--- src/rtl/toggle_event_decoder_pkg.sv ---
// Shared types and default sizing for the toggle-encoded event receiver.
package toggle_event_decoder_pkg;

    typedef enum logic [1:0] {
        ARM   = 2'd0,
        EMPTY = 2'd1,
        HOLD  = 2'd2,
        FULL  = 2'd3
    } state_t;

    localparam int unsigned DEF_SYNC_STAGES = 2;
    localparam int unsigned DEF_CNT_W       = 8;
    localparam int unsigned DEF_PEND_W      = 3;
    localparam int unsigned SYNC_MIN        = 1;
    localparam int unsigned SYNC_MAX        = 4;

endpackage

--- src/rtl/toggle_event_decoder_sync.sv ---
// Synchronizer chain plus previous-level register for any toggle-encoded line.
module toggle_sync
    import toggle_event_decoder_pkg::*;
#(
    parameter int unsigned SYNC_STAGES = DEF_SYNC_STAGES
) (
    input  logic clk,
    input  logic rst_n,
    input  logic t_in,
    output logic det,
    output logic level
);

    logic [SYNC_STAGES-1:0] chain;
    logic                   prev;

    always_ff @(posedge clk) begin
        if (!rst_n) begin
            chain <= '0;
            prev  <= 1'b0;
        end else begin
            chain[0] <= t_in;
            for (int unsigned i = 1; i < SYNC_STAGES; i++) begin
                chain[i] <= chain[i-1];
            end
            prev <= chain[SYNC_STAGES-1];
        end
    end

    assign det   = chain[SYNC_STAGES-1] ^ prev;
    assign level = prev;

endmodule

--- src/rtl/toggle_event_decoder.sv ---
// Toggle-line event receiver: pending queue with valid/ready, event counter,
// sticky overrun and transmitter Q/Q' mirror.
module toggle_event_decoder
    import toggle_event_decoder_pkg::*;
#(
    parameter int unsigned SYNC_STAGES = DEF_SYNC_STAGES,
    parameter int unsigned CNT_W       = DEF_CNT_W,
    parameter int unsigned PEND_W      = DEF_PEND_W
) (
    input  logic              CLK,
    input  logic              RST_N,
    input  logic              T_IN,
    output logic              EVT_VALID,
    input  logic              EVT_READY,
    output logic [PEND_W-1:0] PENDING,
    output logic [CNT_W-1:0]  EVT_COUNT,
    output logic              OVERRUN,
    input  logic              CLR_OVR,
    output logic              Q_MIRROR,
    output logic              Q_PRIME_MIRROR
);

    if (SYNC_STAGES < SYNC_MIN || SYNC_STAGES > SYNC_MAX) begin : g_bad_sync
        $error("toggle_event_decoder: SYNC_STAGES out of range 1..4");
    end

    localparam logic [PEND_W-1:0] MAX_PEND = '1;
    localparam logic [PEND_W-1:0] PEND_ONE = PEND_W'(1);
    localparam logic [CNT_W-1:0]  CNT_ONE  = CNT_W'(1);
    localparam logic [2:0]        ARM_LAST = 3'(SYNC_STAGES);

    state_t            state;
    state_t            state_nxt;
    logic [2:0]        arm_cnt;
    logic              det_raw;
    logic              det;
    logic              acc;
    logic              level;
    logic [PEND_W-1:0] pend_nxt;
    logic              ovr_set;

    toggle_sync #(
        .SYNC_STAGES(SYNC_STAGES)
    ) u_sync (
        .clk  (CLK),
        .rst_n(RST_N),
        .t_in (T_IN),
        .det  (det_raw),
        .level(level)
    );

    assign det = det_raw & (state != ARM);
    assign acc = EVT_VALID & EVT_READY;

    always_comb begin
        pend_nxt = PENDING;
        ovr_set  = 1'b0;
        if (det && !acc) begin
            if (PENDING == MAX_PEND) ovr_set  = 1'b1;
            else                     pend_nxt = PENDING + PEND_ONE;
        end else if (!det && acc) begin
            pend_nxt = PENDING - PEND_ONE;
        end

        if (pend_nxt == '0)            state_nxt = EMPTY;
        else if (pend_nxt == MAX_PEND) state_nxt = FULL;
        else                           state_nxt = HOLD;
    end

    always_ff @(posedge CLK) begin
        if (!RST_N) begin
            state     <= ARM;
            arm_cnt   <= '0;
            PENDING   <= '0;
            EVT_VALID <= 1'b0;
            EVT_COUNT <= '0;
            OVERRUN   <= 1'b0;
        end else if (state == ARM) begin
            // Hold off detection until prev has caught up with the synchronized level.
            arm_cnt <= arm_cnt + 3'd1;
            if (arm_cnt == ARM_LAST) state <= EMPTY;
        end else begin
            state     <= state_nxt;
            PENDING   <= pend_nxt;
            EVT_VALID <= (pend_nxt != '0);
            if (det) EVT_COUNT <= EVT_COUNT + CNT_ONE;
            if (ovr_set)      OVERRUN <= 1'b1;
            else if (CLR_OVR) OVERRUN <= 1'b0;
        end
    end

    assign Q_MIRROR       = level;
    assign Q_PRIME_MIRROR = ~level;

endmodule

--- config.mk ---
export PLATFORM = ihp-sg13g2
export DESIGN_NAME = toggle_event_decoder
export DESIGN_NICKNAME = d
export VERILOG_FILES = /design/src/rtl/toggle_event_decoder_pkg.sv /design/src/rtl/toggle_event_decoder_sync.sv /design/src/rtl/toggle_event_decoder.sv
export SDC_FILE = /design/constraint.sdc
export NUM_CORES = 1
export LEC_CHECK = 0
export BUFFER_PORTS_ARGS = -buffer_cell sg13g2_buf_2
export CAP_MARGIN = 25
export CORE_AREA = 17 17 80 83
export DETAILED_ROUTE_END_ITERATION = 16
export DIE_AREA = 0 0 97 100
export PLACE_DENSITY = 0.83
export SYNTH_ARGS = -nofsm -noshare
export SYNTH_HDL_FRONTEND = slang
export SYNTH_HIERARCHICAL = 1
export SYNTH_SLANG_ARGS = --single-unit
--- constraint.sdc ---
create_clock -name CLK -period 1.1 [get_ports CLK]
set_input_delay 0.11 -clock CLK [delete_from_list [all_inputs] [get_ports CLK]]
set_output_delay 0.11 -clock CLK [all_outputs]
set_load 0.02 [all_outputs]
Word level (Yosys, flattened, before mapping)
Index checks and enable logic that the tools add are counted.
{"block": "word_totals", "ramBits": 0, "mem_bits_ro": 0, "register_bits": 21, "mem_count": 0, "inputBits": 5, "latchBits": 0, "wordCells": 43}
{"block": "classes", "bitwise": 5, "n_lt_le_gt_ge": 0, "n_mul": 0, "n_mux": 11, "n_eq_ne": 4, "n_div": 0, "reduce_logical": 11, "n_addsub": 4, "shifts": 0}
{"operator": "$mux 3", "n": 3}
{"operator": "$add 8x1->8 const B", "n": 1}
{"operator": "$add 3x1->3 const B", "n": 2}
{"operator": "$eq 3x3->1 const B", "n": 2}
{"operator": "$mux 2", "n": 3}
{"operator": "$mux 1", "n": 5}
{"operator": "$reduce_and 2->1", "n": 2}
{"operator": "$reduce_bool 2->1", "n": 2}
{"operator": "$eq 3x2->1 const B", "n": 1}
{"operator": "$logic_not 3->1", "n": 1}
{"operator": "$reduce_bool 3->1", "n": 1}
{"operator": "$sub 3x1->3 const B", "n": 1}
{"operator": "$and 1x1->1", "n": 2}
{"operator": "$logic_and 1x1->1", "n": 2}
{"operator": "$logic_not 1->1", "n": 2}
{"operator": "$logic_not 2->1", "n": 1}
{"operator": "$ne 2x1->1 const B", "n": 1}
{"operator": "$not 1->1", "n": 2}
{"operator": "$xor 1x1->1", "n": 1}

Longest topological paths before layout
Gate-level depths: netlist (run 1).
{"block": "logic_depth", "ltp_word": 10, "ltp_mapped": 8}

Hierarchy
The synthesis (run 1) kept the hierarchy.
{"mod": "toggle_event_decoder", "area_each_um2": 1685.5, "seq_area_each_um2": 881.8, "cells_per_inst": 105, "n_inst": 1}
{"mod": "toggle_sync", "area_each_um2": 196.0, "seq_area_each_um2": 147.0, "cells_per_inst": 8, "n_inst": 1}

Worst setup path after synthesis (run 1)
Ideal clock, no wire load.
{"block": "synth_timing", "kind": "register to register", "from": "reg u_sync.prev (netlist: u_sync/level)", "to": "reg EVT_COUNT[7]", "path_stages_with_launch": 9, "setup_slack_ps": -73, "path_buffers": 1, "required_time_ps": 978, "t_arrival_ps": 1051, "setup_time_ps": 122, "period_less_slack_ps": 1173, "path_cell_list": "dfrbpq_1 > xor2_1 > o21ai_1 > buf_4 > nor2_2 > and2_1 > nand4_1 > xor2_1 > nor2_1"}
{"block": "synth_via", "elab_chain_len": 3}
{"item": "start: declaration", "line_no": "toggle_event_decoder_sync.sv:15", "source": "logic prev;"}
{"item": "start signal: assignment", "line_no": "toggle_event_decoder_sync.sv:26", "source": "prev <= chain[SYNC_STAGES-1];"}
{"item": "$xor 1x1->1", "line_no": "toggle_event_decoder_sync.sv:30", "source": "assign det = chain[SYNC_STAGES-1] ^ prev;"}
{"item": "via det_raw", "line_no": "toggle_event_decoder.sv:35", "source": "logic det_raw;"}
{"item": "$and 1x1->1", "line_no": "toggle_event_decoder.sv:52", "source": "assign det = det_raw & (state != ARM);"}
{"item": "$reduce_and 2->1 (no source line)"}
{"item": "end signal: assignment", "line_no": "toggle_event_decoder.sv:86", "source": "if (det) EVT_COUNT <= EVT_COUNT + CNT_ONE;"}
{"item": "end: declaration", "line_no": "toggle_event_decoder.sv:16", "source": "output logic [CNT_W-1:0] EVT_COUNT,"}
The timed path passes the listed nets, and every way through them passes these cells.
A chain may end at the register's enable or synchronous reset.

Worst setup path after layout (run 1)
{"block": "layout_timing", "from": "reg u_sync.prev (netlist: u_sync/level)", "to": "reg state[0]"}
{"block": "layout_via", "elab_chain_len": 10, "word_cells_on_any_way": 12}
{"item": "$xor 1x1->1 *", "line_no": "toggle_event_decoder_sync.sv:30"}
{"item": "via det_raw", "line_no": "toggle_event_decoder.sv:35"}
{"item": "$and 1x1->1 *", "line_no": "toggle_event_decoder.sv:52"}
{"item": "$logic_not 1->1", "line_no": "toggle_event_decoder.sv:61", "source": "end else if (!det && acc) begin"}
{"item": "$logic_and 1x1->1", "line_no": "toggle_event_decoder.sv:61"}
{"item": "$mux 3", "line_no": "toggle_event_decoder.sv:61"}
{"item": "$mux 3 *", "line_no": "toggle_event_decoder.sv:58", "source": "if (det && !acc) begin"}
{"item": "$eq 3x3->1", "line_no": "toggle_event_decoder.sv:66", "source": "else if (pend_nxt == MAX_PEND) state_nxt = FULL;"}
{"item": "$mux 1", "line_no": "toggle_event_decoder.sv:66"}
{"item": "$mux 2 *", "line_no": "toggle_event_decoder.sv:65", "source": "if (pend_nxt == '0) state_nxt = EMPTY;"}
{"item": "$mux 2 *", "line_no": "toggle_event_decoder.sv:78", "source": "end else if (state == ARM) begin"}
{"item": "end signal: assignment", "line_no": "toggle_event_decoder.sv:83", "source": "state <= state_nxt;"}
{"item": "end: declaration", "line_no": "toggle_event_decoder.sv:32", "source": "state_t state;"}
The timed path passes the listed nets; every way through them passes the cells marked *.

==> summary.md, run 1 <==
| Metric | Value |
|---|---|
| I/O Pins | `20` |
| Largest net degree at the start of global routing | `9` |
| Worst-skew pair later-pin latency | `0.21 ns` |
| WL final | `~3300 µm` |
| Setup Skew | `0.00779 ns` |
| Failing checks | `setup timing` |
| HP Start | `T_IN` |
| Worst hold path stage count | `2` |
| Simple-gate share of the synthesized area | `0.235` |
| Core Region | `0.00377 mm²` |
| Clock power frac | `0.167` |
| DRT iter0 DRCs | `between 100 and 150` |
| Max-slew violation total from the final report | `0` |
| CTS clk-pin slew, worst paths | `0.07 ns` |
| Routing usage on Metal4 | `0.00107` |
| Metal3 Wirelength | `1260 µm` |
| Placed cells | `163` |
| Die width | `just under 100 µm` |
| Combinational fraction of design power | `0.130` |
| Seq pwr share | `0.703` |
| Die area | `0.00970 mm²` |
| Status | `finished with violations` |
| Mapped Area | `0.00188 mm²` |
| XOR/XNOR Fraction of Synth Area | `0.100` |
| Worst setup margin | `-0.152 ns` |
| Clock Sinks | `21` |
| DR WL Metal4 | `~170 µm` |
| Grt total ovfl | `0` |
| Cell Int Power | `1.30 mW` |
| N_taps | `0` |
| Routed WL per cell | `18.8 µm` |
| Ant. Diodes | `0` |
| CP Max Fanout | `6` |
| Area share of the leading cell type in the synthesized netlist | `0.547` |
| Final nets | `about 180` |
| Mean post-synth cell area | `16.7 µm²` |
| Fin crit share | `1.14` |
| Critical path endpoint category | `flip-flop` |
| Total chip power | `1.63 mW` |
| Routing usage on Metal3 | `0.0737` |
| R2r endpoint | `state[0]` |
| Vias post-DR | `950` |
| Grt Metal2 use | `0.170` |
| H-tree depth | `2` |
| Post-synth top cells | `21 x dfrbpq_1, 18 x nor2_1, 11 x nand2_1` |
| Sw frac | `0.201` |
| Mux share of post-synthesis cell area | `0` |
| Max-cap violation count | `0` |
| Top Usage Layer GRT | `Metal2` |
| Clk buf depth | `2` |
| CP peak stage delay | `0.20 ns` |
| Num CTS Buffers | `5` |
| Worst EP required | `around 1.2 ns` |
| Final setup fails | `9` |
| Place WS | `-0.145 ns` |
| Share of cells above drive strength 1 | `0.254` |
| Metal2 WL | `1890 µm` |
| Primary FF master, synth | `dfrbpq_1` |
| Utilization after layout | `0.644` |
| Initial DRT Pass Iterations | `4` |
| Max-fanout violation count | `0` |
| Worst hold path type | `input port to flip-flop` |
| Worst Reg-to-Reg Cells | `9` |
| Clock root buffer | `buf_2` |
| Final Critical Period | `roughly 1.3 ns` |
| Switching power | `0.327 mW` |
| Vias in the first global route | `between 1000 and 1500` |
| Die Ht | `100 µm` |
| Initial Utilization | `0.499` |
| Worst slew pin tran | `0.312 ns` |
| Area grow syn2layout | `29.2%` |
| Cell Chain, Critical Path | `xor2_1 -> o21ai_1 -> buf_1 -> and3_1 -> buf_2 -> nand2_2 -> nand4_1 -> nand3_1 -> a21oi_1` |
| Top-count cell post-synth | `dfrbpq_1` |
| Crit path launch type | `flip-flop` |
| RR Startpoint | `u_sync/level` |
| Synthesized flop and latch total | `21` |
| Rows | `16` |
| GPL Wtd Cong | `around 0.5` |
| Fin. Hold Viols | `0` |
| WP data arrival | `1.34 ns` |
| RSZ-0062 raised after global routing | `yes` |
| Non-Filler Instances | `177` |
| Hold worst-path end | `u_sync/chain[0]` |
| Area leader, netlist | `dfrbpq_1` |
| Fillcell total | `195` |
| DRC viols | `0` |
| Max frequency | `799 MHz` |
| Vias/cell | `5.37` |
| Port buffer count | `19` |
| Global-route wire length before repair | `5800 µm` |
| Leakage | `94.8 nW` |
| Worst reg-to-reg setup slack | `-0.15 ns` |
| VDD IR-drop max | `0.00888 V` |
| Area after DPL | `around 0.0023 mm²` |
| Worst path slowest cell | `dfrbpq_2` |
| Final Cell Area | `0.00243 mm²` |
| Initial antenna violation count | `0` |
| Post-synth cell types | `22` |
| Max_slew headroom | `0.875` |
| Syn Inst Count | `113` |
| Compound-gate portion of the synthesized area | `0.0762` |
| Total GRT Usage | `0.0574` |
| Ranking of synthesized cells by area | `dfrbpq_1 55%, nor2_1 6.9%, xnor2_1 5.4%` |
| Largest family of logic cells by synthesized area | `simple AND/OR/NAND/NOR gates` |
| PwrDens | `670 mW/mm²` |
| Routed Antenna Nets | `0` |
| WS Path Type | `flip-flop to flip-flop` |
| CTS tree | `built` |
| Fraction of the yosys area taken by sequential cells | `0.547` |
| Detailed Place HPWL | `2330 µm` |
| Yosys warns | `4` |
kinds of logic (layout without fill, tap and decap cells):
kind of cell,after synthesis,count (layout)
compound gates,15,15
xor+xnor,13,13
buf+inv,9,54
flops,21,21
other cells,2,21
simple gates,53,53
through the flow:
| stage | hold slack (ns) | setup TNS [ns] |
|---|---|---|
| after floorplan | 0.197 | 0 |
| after global placement | 0.246 | -0.0583 |
| after detailed placement | 0.250 | -0.351 |
| after CTS | 0.0439 | -0.299 |
| after global routing | 0.0195 | -1.60 |
| final | 0.0535 | -0.863 |
worst max-delay path by stage:
stage,start,end,slack [ns],cells past startpoint
finish,u_sync/level,state[0],-0.15,9
global route,state[0],state[0],-0.21,8
CTS,u_sync/chain[1],EVT_COUNT[7],-0.08,8
detailed placement,state[0],state[0],-0.15,7
global placement,u_sync/chain[1],state[0],-0.03,7
floorplan,u_sync/level,EVT_COUNT[7],0.001,8
worst max-delay path: cells and delay by family, from the launching register on:
kind | cells | cell delay (ns)
buffers and inverters | 2 | 0.24
AOI/OAI and AO/OA | 2 | 0.21
and+or+nand+nor | 4 | 0.38
DFF | 1 | 0.20
xor gates and xnor gates | 1 | 0.11
layout by cell type (no fill, tap or decap), types with 3 or more instances in the layout:
master,instances
dfrbpq_1,18
nor2_2,4
buf_2,31
dfrbpq_2,3
buf_1,14
nand4_1,3
and2_1,6
tiehi,21
nor2_1,16
xnor2_1,7
xor2_1,6
o21ai_1,5
inv_1,9
nand3_1,6
nand2_1,8
nand2_2,3
a21oi_1,6
state kept, by name, summed over array words and instances (netlist names):
signal        cells
EVT_VALID         1
PENDING           3
arm_cnt           3
OVERRUN           1
EVT_COUNT         8
state             2
u_sync/level      1
u_sync/chain      2
final cells by class:
| class | count | area, µm² | share of cell area |
|---|---|---|---|
| Multi-Input combinational cell | 81 | 813 | 0.334 |
| Timing Repair Buffer | 40 | 337 | 0.139 |
| Tie cell | 21 | 152 | 0.0627 |
| Clock buffer | 5 | 45.4 | 0.0187 |
| Clock inverter | 3 | 16.3 | 0.00672 |
| Sequential cell | 21 | 1030 | 0.425 |
| Inverter | 6 | 32.7 | 0.0134 |
power by group through the flow:
| stage | clock network (mW) | logic (mW) | registers [mW] |
|---|---|---|---|
| after floorplan | 0 | 0.136 | 1.16 |
| after global placement | 0 | 0.185 | 1.16 |
| after detailed placement | 0 | 0.190 | 1.16 |
| after CTS | 0.283 | 0.204 | 1.14 |
| after global routing | 0.318 | 0.238 | 1.15 |
| final | 0.272 | 0.211 | 1.14 |
repair_timing:
item | in CTS | in global routing
endpoints found under the setup margin | 9 | 14
hold buffers | 0 | 0
resized for setup | 3 | 14
pin swaps | 14 | 6
setup buffers | 10 | 7
routing by layer:
metal,part of all wire,vias up
Metal1,-,492
Metal2,0.57,418
Metal3,0.38,38
Metal4,0.052,2
Metal5,0.0012,-
Note: power is estimated with default switching activity, not from simulation.
==> inputs of run 2 (changes only) <==
--- a/config.mk
+++ b/config.mk
@@ -10,6 +10,7 @@
 export CORE_AREA = 17 17 80 83
 export DETAILED_ROUTE_END_ITERATION = 16
 export DIE_AREA = 0 0 97 100
+export GPL_TIMING_DRIVEN = 0
 export PLACE_DENSITY = 0.83
 export SYNTH_ARGS = -nofsm -noshare
 export SYNTH_HDL_FRONTEND = slang
==> summary.md, run 2 (synthesis gave the netlist of run 1 again) <==
| Metric | Value |
|---|---|
| Seq pwr share | `0.707 (+0.004)` |
| HP Start | `T_IN` |
| Die width | `97 µm (unchanged)` |
| CP delay by family, top | `compound AO/OA/AOI/OAI gates` |
| Area grow syn2layout | `27.5%` |
| Global-route wire length before repair | `5530 µm (-4.6%)` |
| Hold worst-path end | `u_sync/chain[0]` |
| DRC viols | `0 (unchanged)` |
| Sw frac | `0.200 (-0.00111)` |
| RR Startpoint | `u_sync/chain[1]` |
| Vias in the first global route | `933 (-6.9%)` |
| Leakage | `92.1 nW (-2.7%)` |
| Worst hold path stage count | `2 (unchanged)` |
| DRT iter0 DRCs | `89 (-13%)` |
| Routed WL per cell | `19.3 µm (+2.9%)` |
| Fin. Hold Viols | `0 (unchanged)` |
| Routed Antenna Nets | `0 (unchanged)` |
| Clock Sinks | `21 (unchanged)` |
| Max frequency | `814 MHz (+1.9%)` |
| Critical path endpoint category | `flip-flop` |
| H-tree depth | `2 (unchanged)` |
| Vias post-DR | `934 (-1.7%)` |
| Max-cap violation count | `0 (unchanged)` |
| Critical path buffers and inverters | `2 (unchanged)` |
| Most frequent cells in the layout | `27 x buf_2, 21 x tiehi, 19 x dfrbpq_1` |
| Clk buf depth | `2 (unchanged)` |
| PwrDens | `675 mW/mm² (+0.80%)` |
| Share of cells above drive strength 1 | `0.217 (-0.0371)` |
| Final nets | `179 (-1.1%)` |
| CTS tree | `built` |
| Worst-skew pair later-pin latency | `0.20 ns (about the same)` |
| Port buffer count | `19 (unchanged)` |
| Num CTS Buffers | `5 (unchanged)` |
| Fin crit share | `1.12 (-0.0208)` |
| Failing checks | `setup timing` |
| VDD IR-drop max | `0.0116 V (+31%)` |
| Worst slew pin tran | `0.232 ns (-0.0808 ns)` |
| Hold WS | `0.0633 ns (+0.00980 ns)` |
| WL final | `3390 µm (+1.7%)` |
| CP Max Fanout | `7 (+1)` |
| I/O Pins | `20 (unchanged)` |
| RSZ-0062 raised after global routing | `yes` |
| Utilization after layout | `0.636 (-0.00865)` |
| Worst hold path type | `input port to flip-flop` |
| Final Critical Period | `1.23 ns (-0.0228 ns)` |
| CTS clk-pin slew, worst paths | `0.07 ns (about the same)` |
| Crit path launch type | `flip-flop` |
| R2r endpoint | `state[0]` |
| Worst path slowest cell | `a221oi_1` |
| Worst reg-to-reg setup slack | `-0.13 ns (+0.02 ns)` |
| CP peak stage delay | `0.23 ns (+0.03 ns)` |
| Area after DPL | `0.00221 mm² (-2.8%)` |
| Vias/cell | `5.34 (-0.56%)` |
| Total GRT Usage | `0.0547 (-0.00267)` |
| Cell Int Power | `1.30 mW (-0.41%)` |
| Worst EP required | `1.18 ns (about the same)` |
| Cts hold-fix bufs | `0 (unchanged)` |
| Combinational fraction of design power | `0.127 (-0.003)` |
| Clock power frac | `0.167 (about the same)` |
| Status | `finished with violations` |
| N_taps | `0 (unchanged)` |
| Top reg by flops | `EVT_COUNT` |
| Grt total ovfl | `0 (unchanged)` |
| GPL Wtd Cong | `0.489 (-0.31%)` |
| Detailed Place HPWL | `2470 µm (+5.9%)` |
| Clock root buffer | `buf_2` |
| Ant. Diodes | `0 (unchanged)` |
| Die area | `0.00970 mm² (unchanged)` |
| Total chip power | `1.62 mW (-0.55%)` |
| Worst setup margin | `-0.129 ns (+0.0228 ns)` |
| Most common cell after layout, fill and taps aside | `buf_2` |
| Largest register FFs | `8 (unchanged)` |
| Final Cell Area | `0.00240 mm² (-1.3%)` |
| Initial DRT Pass Iterations | `4 (unchanged)` |
| Max_slew headroom | `0.908 (+0.0322)` |
| Die Ht | `100 µm (unchanged)` |
| Worst Reg-to-Reg Cells | `8 (-1)` |
| Rows | `16 (unchanged)` |
| Largest net degree at the start of global routing | `9 (unchanged)` |
| Final setup fails | `8 (-1)` |
| Initial antenna violation count | `0 (unchanged)` |
| Switching power | `0.324 mW (-1.1%)` |
| Max-slew violation total from the final report | `0 (unchanged)` |
| Initial Utilization | `0.499 (unchanged)` |
| Cell Chain, Critical Path | `xor2_1 -> o21ai_1 -> buf_4 -> nor2_2 -> buf_2 -> a221oi_1 -> nand3_1 -> a21oi_1` |
| Max-fanout violation count | `0 (unchanged)` |
| Setup Skew | `0.00756 ns (-0.000228 ns)` |
| Core Region | `0.00377 mm² (unchanged)` |
| WS Path Type | `flip-flop to flip-flop` |
| WP data arrival | `1.31 ns (-0.03 ns)` |
| Regs by FF count | `EVT_COUNT: 8 flops, PENDING: 3 flops, arm_cnt: 3 flops` |
==> run 2: repair_timing <==
item,4_1_cts,5_1_grt
endpoints found under the setup margin,7,13
cloned,0,0
setup buffers,7,7
pin swaps,12,5
gates resized for setup,2,5
==> run 2: metrics by stage <==
step / setup slack, ns / TNS (ns) / instances
after global routing: -0.180 / -1.25 / 175
after global placement: -0.0505 / -0.0943 / 151
final: -0.129 / -0.519 / 175
after floorplan: 0.00101 / 0 / 132
after CTS: -0.0579 / -0.0902 / 168
after detailed placement: -0.0981 / -0.366 / 153
==> run 2: per-layer routing <==
metal / wire length, µm / vias to the layer above / share of wire / track usage
Metal4: 152 / 0 / 0.045 / 0.00320
Metal1: - / 488 / - / -
Metal2: 2020 / 416 / 0.60 / 0.164
Metal3: 1220 / 30 / 0.36 / 0.0672
Metal5: 0 / - / 0 / 0
==> run 2: how the worst max path moves through the flow <==
stage | cells after the start | slack (ns) | startpoint | to
5_1_grt | 9 | -0.18 | u_sync/level | EVT_COUNT[7]
3_3_place_gp | 8 | -0.05 | u_sync/chain[1] | state[0]
4_1_cts | 8 | -0.06 | u_sync/chain[1] | state[0]
2_1_floorplan | 8 | 0.001 | u_sync/level | EVT_COUNT[7]
6_report | 8 | -0.13 | u_sync/chain[1] | state[0]
3_5_place_dp | 8 | -0.1 | u_sync/chain[1] | state[0]
==> run 2: final cells by class <==
class                      instances  area [µm²]
fill                             213        1380
sequential                        21        1030
timing repair buffer              35         292
buffer                             3        30.8
clock inverter                     3        16.3
multi-input combinational         81         795
clock buffer                       5        45.4
inverter                           6        34.5
tie                               21         152
==> run 2: worst register-to-register path: stages, from the launching register on <==
cell	delay (ns)
dfrbpq_2	0.21
xor2_1	0.11
o21ai_1	0.06
buf_4	0.13
nor2_2	0.06
buf_2	0.08
a221oi_1	0.23
nand3_1	0.14
a21oi_1	0.08
==> run 2: power groups by stage <==
stage	clock network (mW)	logic [mW]	registers, mW
after detailed placement	0	0.184	1.16
after global placement	0	0.173	1.16
after CTS	0.282	0.190	1.14
final	0.270	0.205	1.14
after global routing	0.312	0.229	1.15
after floorplan	0	0.136	1.16
==> inputs of run 3 (changes only) <==
--- a/config.mk
+++ b/config.mk
@@ -5,13 +5,13 @@
 export SDC_FILE = /design/constraint.sdc
 export NUM_CORES = 1
 export LEC_CHECK = 0
-export BUFFER_PORTS_ARGS = -buffer_cell sg13g2_buf_2
+export BUFFER_PORTS_ARGS = -buffer_cell sg13g2_buf_4
 export CAP_MARGIN = 25
 export CORE_AREA = 17 17 80 83
 export DETAILED_ROUTE_END_ITERATION = 16
 export DIE_AREA = 0 0 97 100
 export GPL_TIMING_DRIVEN = 0
-export PLACE_DENSITY = 0.83
+export PLACE_DENSITY = 0.75
 export SYNTH_ARGS = -nofsm -noshare
 export SYNTH_HDL_FRONTEND = slang
 export SYNTH_HIERARCHICAL = 1
==> summary.md, run 3 (synthesis gave the netlist of run 1 again) <==
| Metric | Value |
|---|---|
| Setup Skew | `0.00174 ns (-0.00582 ns)` |
| Top reg by flops | `EVT_COUNT` |
| Ant. Diodes | `0 (unchanged)` |
| Fin. Hold Viols | `0 (unchanged)` |
| Most frequent cells in the layout | `21 x tiehi, 20 x buf_4, 19 x dfrbpq_1` |
| DRC viols | `0 (unchanged)` |
| Num CTS Buffers | `5 (unchanged)` |
| H-tree depth | `2 (unchanged)` |
| Worst-skew pair later-pin latency | `0.20 ns (about the same)` |
| Detailed Place HPWL | `2190 µm (-11%)` |
| Max_slew headroom | `0.915 (+0.00786)` |
| Rows | `16 (unchanged)` |
| N_taps | `0 (unchanged)` |
| Port buffer count | `19 (unchanged)` |
| Final nets | `170 (-5.0%)` |
| RSZ-0062 raised after global routing | `yes` |
| Die width | `97 µm (unchanged)` |
| Initial Utilization | `0.499 (unchanged)` |
| Max frequency | `872 MHz (+7.1%)` |
| Max-fanout violation count | `0 (unchanged)` |
| Total chip power | `1.62 mW (-0.22%)` |
| CTS clk-pin slew, worst paths | `0.06 ns (about the same)` |
| Worst setup margin | `-0.0473 ns (+0.0818 ns)` |
| WL final | `2980 µm (-12%)` |
| Die Ht | `100 µm (unchanged)` |
| Final Critical Period | `1.15 ns (-0.0818 ns)` |
| Clock root buffer | `buf_2` |
| Final setup fails | `2 (-6)` |
| Critical path buffers and inverters | `1 (-1)` |
| Status | `finished with violations` |
| CP peak stage delay | `0.20 ns (-0.03 ns)` |
| Initial DRT Pass Iterations | `4 (unchanged)` |
| I/O Pins | `20 (unchanged)` |
| DRT iter0 DRCs | `55 (-38%)` |
| WS Path Type | `flip-flop to flip-flop` |
| Clock power frac | `0.164 (-0.003)` |
| Routed Antenna Nets | `0 (unchanged)` |
| Routed WL per cell | `18.0 µm (-7.2%)` |
| Worst path slowest cell | `dfrbpq_2` |
| Clock Sinks | `21 (unchanged)` |
| Clk buf depth | `2 (unchanged)` |
| VDD IR-drop max | `0.00513 V (-56%)` |
| Switching power | `0.314 mW (-3.1%)` |
| Failing checks | `setup timing` |
| Fin crit share | `1.04 (-0.0744)` |
| Largest register FFs | `8 (unchanged)` |
| Leakage | `95.2 nW (+3.3%)` |
| CTS tree | `built` |
| Cell Int Power | `1.30 mW (+0.50%)` |
| Die area | `0.00970 mm² (unchanged)` |
| Global-route wire length before repair | `4930 µm (-11%)` |
| GPL Wtd Cong | `0.472 (-3.7%)` |
| Vias/cell | `5.11 (-4.2%)` |
| Most common cell after layout, fill and taps aside | `tiehi` |
| CP Max Fanout | `7 (unchanged)` |
| TNS Setup | `-0.0512 ns (+0.467 ns)` |
| Share of cells above drive strength 1 | `0.229 (+0.0118)` |
| Fillcell total | `202 (-5.2%)` |
| PwrDens | `658 mW/mm² (-2.5%)` |
| Worst slew pin tran | `0.212 ns (-0.0197 ns)` |
| Total GRT Usage | `0.0497 (-0.00501)` |
| Cell Chain, Critical Path | `xor2_1 -> o21ai_1 -> buf_4 -> and3_1 -> or2_1 -> a22oi_1 -> nand3_1 -> a21oi_1` |
| Regs by FF count | `EVT_COUNT: 8 flops, PENDING: 3 flops, arm_cnt: 3 flops` |
| CP delay by family, top | `simple AND/OR/NAND/NOR gates` |
| Area grow syn2layout | `30.5%` |
| WP data arrival | `1.23 ns (-0.08 ns)` |
| Sw frac | `0.194 (-0.00583)` |
| Critical path endpoint category | `flip-flop` |
| Worst EP required | `1.18 ns (about the same)` |
| Combinational fraction of design power | `0.127 (about the same)` |
| Multi-input gate area | `802 µm² (+0.91%)` |
| Largest net degree at the start of global routing | `9 (unchanged)` |
| Initial antenna violation count | `0 (unchanged)` |
| Grt total ovfl | `0 (unchanged)` |
| Register Area | `0.00103 mm² (unchanged)` |
| Vias in the first global route | `860 (-7.8%)` |
| Worst hold path type | `input port to flip-flop` |
| Max-slew violation total from the final report | `0 (unchanged)` |
| Vias post-DR | `849 (-9.1%)` |
| Core Region | `0.00377 mm² (unchanged)` |
| Seq pwr share | `0.708 (about the same)` |
| Max-cap violation count | `0 (unchanged)` |
| Crit path launch type | `flip-flop` |
run 3: cell count changes in the layout (fill, tap and decap cells not counted), sizes merged:
cell | previous run | this run
buf | 43 | 34
run 3: power groups by stage:
| stage | Sequential [mW] | Clock (mW) | Combinational [mW] |
|---|---|---|---|
| after floorplan | 1.16 | 0 | 0.136 |
| after global placement | 1.16 | 0 | 0.182 |
| after detailed placement | 1.16 | 0 | 0.188 |
| after CTS | 1.14 | 0.277 | 0.197 |
| after global routing | 1.15 | 0.308 | 0.232 |
| final | 1.14 | 0.266 | 0.205 |
run 3: path summary, 6_finish.rpt:
check	to	startpoint	cells past startpoint	slack, ns
setup / recovery	state[0]	u_sync/chain[1]	8	-0.05
hold / removal	u_sync/chain[0]	T_IN	2	0.06
hold reg to reg	u_sync/chain[1]	u_sync/chain[0]	1	0.28
setup reg to reg	state[0]	u_sync/chain[1]	8	-0.05
run 3: layer usage:
metal | track usage | wire length, µm | part of all wire | vias to the layer above
Metal5 | 0 | 0 | 0 | -
Metal4 | 0 | 74 | 0.025 | 0
Metal3 | 0.0661 | 1210 | 0.41 | 15
Metal2 | 0.145 | 1700 | 0.57 | 364
Metal1 | - | - | - | 470
run 3: timing repair:
item                                    in CTS  in global routing
endpoints found under the setup margin       7                 10
setup buffers                                7                  6
pin swaps                                    7                  8
hold buffers                                 0                  0
resized for setup                            2                  7
run 3: layout make-up:
type	count	share of cell area
Inverter	6	0.0133
Sequential cell	21	0.421
Clock buffer	5	0.0185
Clock inverter	3	0.00665
Timing Repair Buffer	26	0.140
Multi-Input combinational cell	81	0.327
Buffer	3	0.0126
Tie cell	21	0.0621
run 3: through the flow:
stage	instances	hold WS [ns]	setup WS (ns)	utilization	instance area (µm²)
6_report	166	0.0553	-0.0473	0.650	2450
5_1_grt	166	0.0259	-0.182	0.650	2450
4_1_cts	168	0.0485	-0.0387	0.645	2430
3_5_place_dp	153	0.261	-0.0872	0.613	2310
3_3_place_gp	151	0.246	-0.0512	0.609	2300
2_1_floorplan	132	0.197	0.00101	-	2020
